==> src/rtl/rx_gearbox.sv <==
// rx_gearbox: 32-bit to 66-bit receive gearbox with bit-slip alignment.
// Optional build macro: RX_GEARBOX_SLIP_HOLDOFF_EN (slip holdoff of two blocks).
//
// Ports:
//   i_clk         rx clock, rising edge
//   i_reset_n     asynchronous active-low reset
//   i_data        32 received bits, i_data[0] earliest
//   i_data_valid  i_data accepted this cycle
//   i_slip        request to shift alignment by one bit
//   o_hdr         2-bit sync header (first two bits of the block)
//   o_data        64-bit block payload
//   o_hdr_valid   single-cycle pulse per block
//   o_data_valid  same timing as o_hdr_valid
module rx_gearbox #(
    parameter int DATA_WIDTH = 32,
    parameter int HDR_WIDTH  = 2
) (
    input  logic                  i_clk,
    input  logic                  i_reset_n,
    input  logic [DATA_WIDTH-1:0] i_data,
    input  logic                  i_data_valid,
    input  logic                  i_slip,
    output logic [HDR_WIDTH-1:0]  o_hdr,
    output logic [63:0]           o_data,
    output logic                  o_hdr_valid,
    output logic                  o_data_valid
);

    localparam int PAY_W = 64;
    localparam int BLK_W = HDR_WIDTH + PAY_W;
    localparam int BUF_W = 3 * DATA_WIDTH + 1;

    localparam logic [6:0] WORD_CNT = 7'(DATA_WIDTH);
    localparam logic [6:0] BLK_CNT  = 7'(BLK_W);

    logic [BUF_W-1:0] r_buf;
    logic [6:0]       r_cnt;
    logic             r_pending;

    logic [BUF_W-1:0] w_buf_a;
    logic [6:0]       w_cnt_a;
    logic             w_emit;
    logic [BLK_W-1:0] w_blk;
    logic [BUF_W-1:0] w_buf_e;
    logic [6:0]       w_cnt_e;
    logic             w_do_slip;
    logic [BUF_W-1:0] w_buf_n;
    logic [6:0]       w_cnt_n;
    logic             w_slip_req;
    logic             w_pend_n;

    // Bits above r_cnt are always zero, so an OR places the new word.
    always_comb begin
        w_buf_a = r_buf;
        w_cnt_a = r_cnt;
        if (i_data_valid) begin
            w_buf_a = r_buf | (BUF_W'(i_data) << r_cnt);
            w_cnt_a = r_cnt + WORD_CNT;
        end
    end

    // The block is taken before any slip, so a slip never touches it.
    always_comb begin
        w_emit  = (w_cnt_a >= BLK_CNT);
        w_blk   = w_buf_a[BLK_W-1:0];
        w_buf_e = w_buf_a;
        w_cnt_e = w_cnt_a;
        if (w_emit) begin
            w_buf_e = w_buf_a >> BLK_W;
            w_cnt_e = w_cnt_a - BLK_CNT;
        end
    end

    // Slip waits in r_pending until at least one bit is buffered.
    always_comb begin
        w_do_slip = r_pending && (w_cnt_e != 7'd0);
        w_buf_n   = w_buf_e;
        w_cnt_n   = w_cnt_e;
        if (w_do_slip) begin
            w_buf_n = w_buf_e >> 1;
            w_cnt_n = w_cnt_e - 7'd1;
        end
    end

    // A request arriving while one is pending merges into it.
    always_comb begin
        w_pend_n = r_pending | w_slip_req;
        if (w_do_slip) begin
            w_pend_n = 1'b0;
        end
    end

`ifdef RX_GEARBOX_SLIP_HOLDOFF_EN
    logic [1:0] r_hold;

    assign w_slip_req = i_slip && (r_hold == 2'd0);

    // Counts down emitted blocks after an applied slip.
    always_ff @(posedge i_clk or negedge i_reset_n) begin
        if (!i_reset_n) begin
            r_hold <= 2'd0;
        end else if (w_do_slip) begin
            r_hold <= 2'd2;
        end else if (w_emit && (r_hold != 2'd0)) begin
            r_hold <= r_hold - 2'd1;
        end
    end
`else
    assign w_slip_req = i_slip;
`endif

    always_ff @(posedge i_clk or negedge i_reset_n) begin
        if (!i_reset_n) begin
            r_buf     <= '0;
            r_cnt     <= 7'd0;
            r_pending <= 1'b0;
        end else begin
            r_buf     <= w_buf_n;
            r_cnt     <= w_cnt_n;
            r_pending <= w_pend_n;
        end
    end

    always_ff @(posedge i_clk or negedge i_reset_n) begin
        if (!i_reset_n) begin
            o_hdr        <= '0;
            o_data       <= '0;
            o_hdr_valid  <= 1'b0;
            o_data_valid <= 1'b0;
        end else begin
            o_hdr_valid  <= w_emit;
            o_data_valid <= w_emit;
            if (w_emit) begin
                o_hdr  <= w_blk[HDR_WIDTH-1:0];
                o_data <= w_blk[BLK_W-1:HDR_WIDTH];
            end
        end
    end

endmodule

==> config.mk <==
export PLATFORM = ihp-sg13g2
export DESIGN_NAME = rx_gearbox
export DESIGN_NICKNAME = d
export VERILOG_FILES = /design/src/rtl/rx_gearbox.sv
export SDC_FILE = /design/constraint.sdc
export NUM_CORES = 1
export LEC_CHECK = 0
export BUFFER_PORTS_ARGS = -buffer_cell sg13g2_buf_2
export CELL_PAD_IN_SITES_DETAIL_PLACEMENT = 0
export CELL_PAD_IN_SITES_GLOBAL_PLACEMENT = 2
export CORE_ASPECT_RATIO = 2
export CORE_MARGIN = 22
export CORE_UTILIZATION = 42
export DETAILED_ROUTE_END_ITERATION = 7
export PLACE_DENSITY_LB_ADDON = 0.1
export SLEW_MARGIN = 25
export SYNTH_ARGS = -nofsm -noshare
export SYNTH_HDL_FRONTEND = slang
export SYNTH_SLANG_ARGS = --single-unit
==> constraint.sdc <==
create_clock -name i_clk -period 1.8 [get_ports i_clk]
set_input_delay 0.18 -clock i_clk [delete_from_list [all_inputs] [get_ports i_clk]]
set_output_delay 0.18 -clock i_clk [all_outputs]
set_load 0.03 [all_outputs]
==> qor.yml <==
synth.cell_area_sq_um: 20800
final_net_count: 1716
grt_max_degree: 17
hp-start: "i_slip"
die_w_microns: 202
yosysSeqAreaShare: 0.404
rr_startpoint: "r_cnt[0]"
wl_metal3_microns: 23400
violations: "max-fanout violations, negative setup slack"
maxSlewViolCount: 0
dieArea_sq_um: 72300
crit_path_top_delay_cell: "a221oi_1"
ys_types: 37
total_power_w: 0.0311
start_util: 0.423
synth.avg_cell_area_sq_um: 18.2
required_ns: 1.99
r2r-end: "r_buf[47]"
slowest_delay_ns: 0.26
crit_chain: "buf_8 > buf_16 > buf_16 > buf_2 > mux4_1 > mux4_1 > a21o_2 > a221oi_1 > buf_2 > a21o_1 > a21oi_1"
crit_type: "flop to flop"
first_pass_iters: 5
wl_metal2_microns: 35700
cp_num_buf_inv: 5
drc_errors: 0
cts_tree: "built"
mostFrequentLayoutCells: "274 x buf_1, 229 x buf_2, 169 x dfrbpq_1, 104 x nor2_1, 104 x mux2_1"
gp_congestion: 0.565
cts_buffers: 49
viasPerCell: 7.00
portBuffers: 103
overflow: 0
arrival_ns: 2.07
drv_cap: 0
final_common_cell: "buf_1"
critical_path.startpoint_type: "flop"
clk_latency_ns: 0.31
antenna_found_initial: 0
hold_viol_final: 0
ys_warn_count: 1
grt_pass1_wl_microns: 94000
setup_ws_ns: -0.0775
vias: 11800
rsz0062_at_grt: "true"
fin_worst_skew_ns: 0.0270
rows: 83
path_max_fanout: 8
routed_wl_microns: 66000
setup_violations: 54
io_pins: 104
fp.coreArea_sq_um: 49200
synthesis.nets: 1184
min_path_cells: 3
diodes: 0
ys_ff_latch: 172
cts-htree-levels: 5
period_share: 1.04
fmax_mhz: 533
drt_iter0_drc: 1051
worstMarginPinSlew_ns: 0.330
dpl.hpwl_microns: 54300
maxSlewHeadroom: 0.868
die_h_microns: 359
rr_worst_depth: 11
syn-instance-count: 1148
grt_pass1_vias: 11300
worstHoldEndpoint: "r_pending"
worst-r2r-setup-slack_ns: -0.08
ir_worst_vdd_v: 0.0232
cts_sinks: 172
hp-class: "input port to flop"
syn2layout_area_growth_pct: 34.7
p_leak_nw: 1530
setup_tns_ns: -1.34
drv_fanout: 1
final_antenna_net_count: 0
end_kind: "flop"
clkTransAtPathRegs_ns: 0.02
outcome: "finished with violations"
drive_gt1_frac: 0.263
p_per_area_nw_per_um2: 1110
nWellTaps: 0
path_delay_family: "compound AO/OA/AOI/OAI gates"
dr_wl_metal4_microns: 6930
ctsLongestPathBuffers: 3
root_buffer: "buf_16"
grtUsageTotal: 0.122
wire_per_inst_microns: 39.0
min_period_ns: 1.88
[final cells by class]
| class | instances | area (sq um) |
|---|---|---|
| clock inverters | 12 | 65.3 |
| inverters | 20 | 114 |
| repair buffers | 591 | 5970 |
| fillers | 2740 | 21200 |
| clock buffers | 49 | 2220 |
| multi-input cells | 846 | 11300 |
| flip-flops and latches | 172 | 8430 |
[worst min-delay path: stages]
cell and delay, ns:
buf_2 0.06, inv_1 0.03, a21oi_1 0.05
[where the power goes]
part / internal, W / switching (W)
combinational: 0.00833 / 0.00886
clock: 0.00396 / 0.00155
sequential: 0.00786 / 0.000587
total: 0.0201 / 0.0110
[synth_stat cells (all sizes together)]
library cell,instances,area [sq um]
a21o,57,724
a21oi,104,943
a221oi,43,624
a22oi,30,325
and2,49,445
and3,4,50.8
and4,3,43.5
buf,110,1300
dfrbpq,172,8430
inv,20,114
mux2,119,2160
mux4,66,2510
nand2,63,464
nand2b,19,172
nand3,23,209
nand3b,4,50.8
nand4,4,43.5
nor2,113,827
nor2b,20,181
nor3,23,216
nor4,4,54.4
o21ai,83,753
or2,5,45.4
or3,3,38.1
or4,3,43.5
xnor2,3,43.5
xor2,1,14.5
[logic make-up after synthesis]
| logic type | Yosys count | share of synthesized area |
|---|---|---|
| AO/OA/AOI/OAI | 317 | 0.162 |
| XOR/XNOR | 4 | 0.00279 |
| buffers and inverters | 130 | 0.0681 |
| flip-flops | 172 | 0.404 |
| multiplexers | 185 | 0.225 |
| AND/OR/NAND/NOR | 340 | 0.138 |
[through the flow]
step           std cells  setup WS, ns   util  area [sq um]  hold WS (ns)
6_report            1690       -0.0775  0.570         28100        0.0653
5_1_grt             1690        -0.131  0.570         28100        0.0136
4_1_cts             1649       -0.0294  0.553         27300        0.0249
3_5_place_dp        1563        -0.555  0.500         24600         0.275
3_3_place_gp        1562        -0.165  0.500         24600         0.271
2_1_floorplan       1148         0.195      -         20800         0.277
[layer usage]
metal | share of wire | GRT usage
Metal5 | 0.00061 | 0
Metal4 | 0.11 | 0.0225
Metal3 | 0.35 | 0.150
Metal2 | 0.54 | 0.336
[worst max path at each step]
stage	from	endpoint	slack (ns)	depth (start not counted)
floorplan	r_cnt[0]	r_buf[35]	0.19	9
global placement	r_cnt[0]	r_buf[26]	-0.16	8
detailed placement	r_cnt[0]	o_data[46]	-0.56	10
CTS	r_cnt[0]	r_buf[32]	-0.03	11
global route	r_cnt[0]	r_buf[26]	-0.13	11
finish	r_cnt[0]	r_buf[47]	-0.08	11
[registers in the layout, indices dropped and copies added, names as in the netlist]
name         flops
o_data          64
r_buf           97
r_cnt            7
o_hdr_valid      1
o_hdr            2
r_pending        1
[repair_timing]
item / 4_1_cts / 5_1_grt
endpoints found under the hold margin: 0 / 0
setup buffers: 26 / 48
setup endpoints to repair: 149 / 87
hold buffers: 0 / 0
pin swaps: 28 / 67
resized for setup: 28 / 91
(Power assumes the default switching activity.)
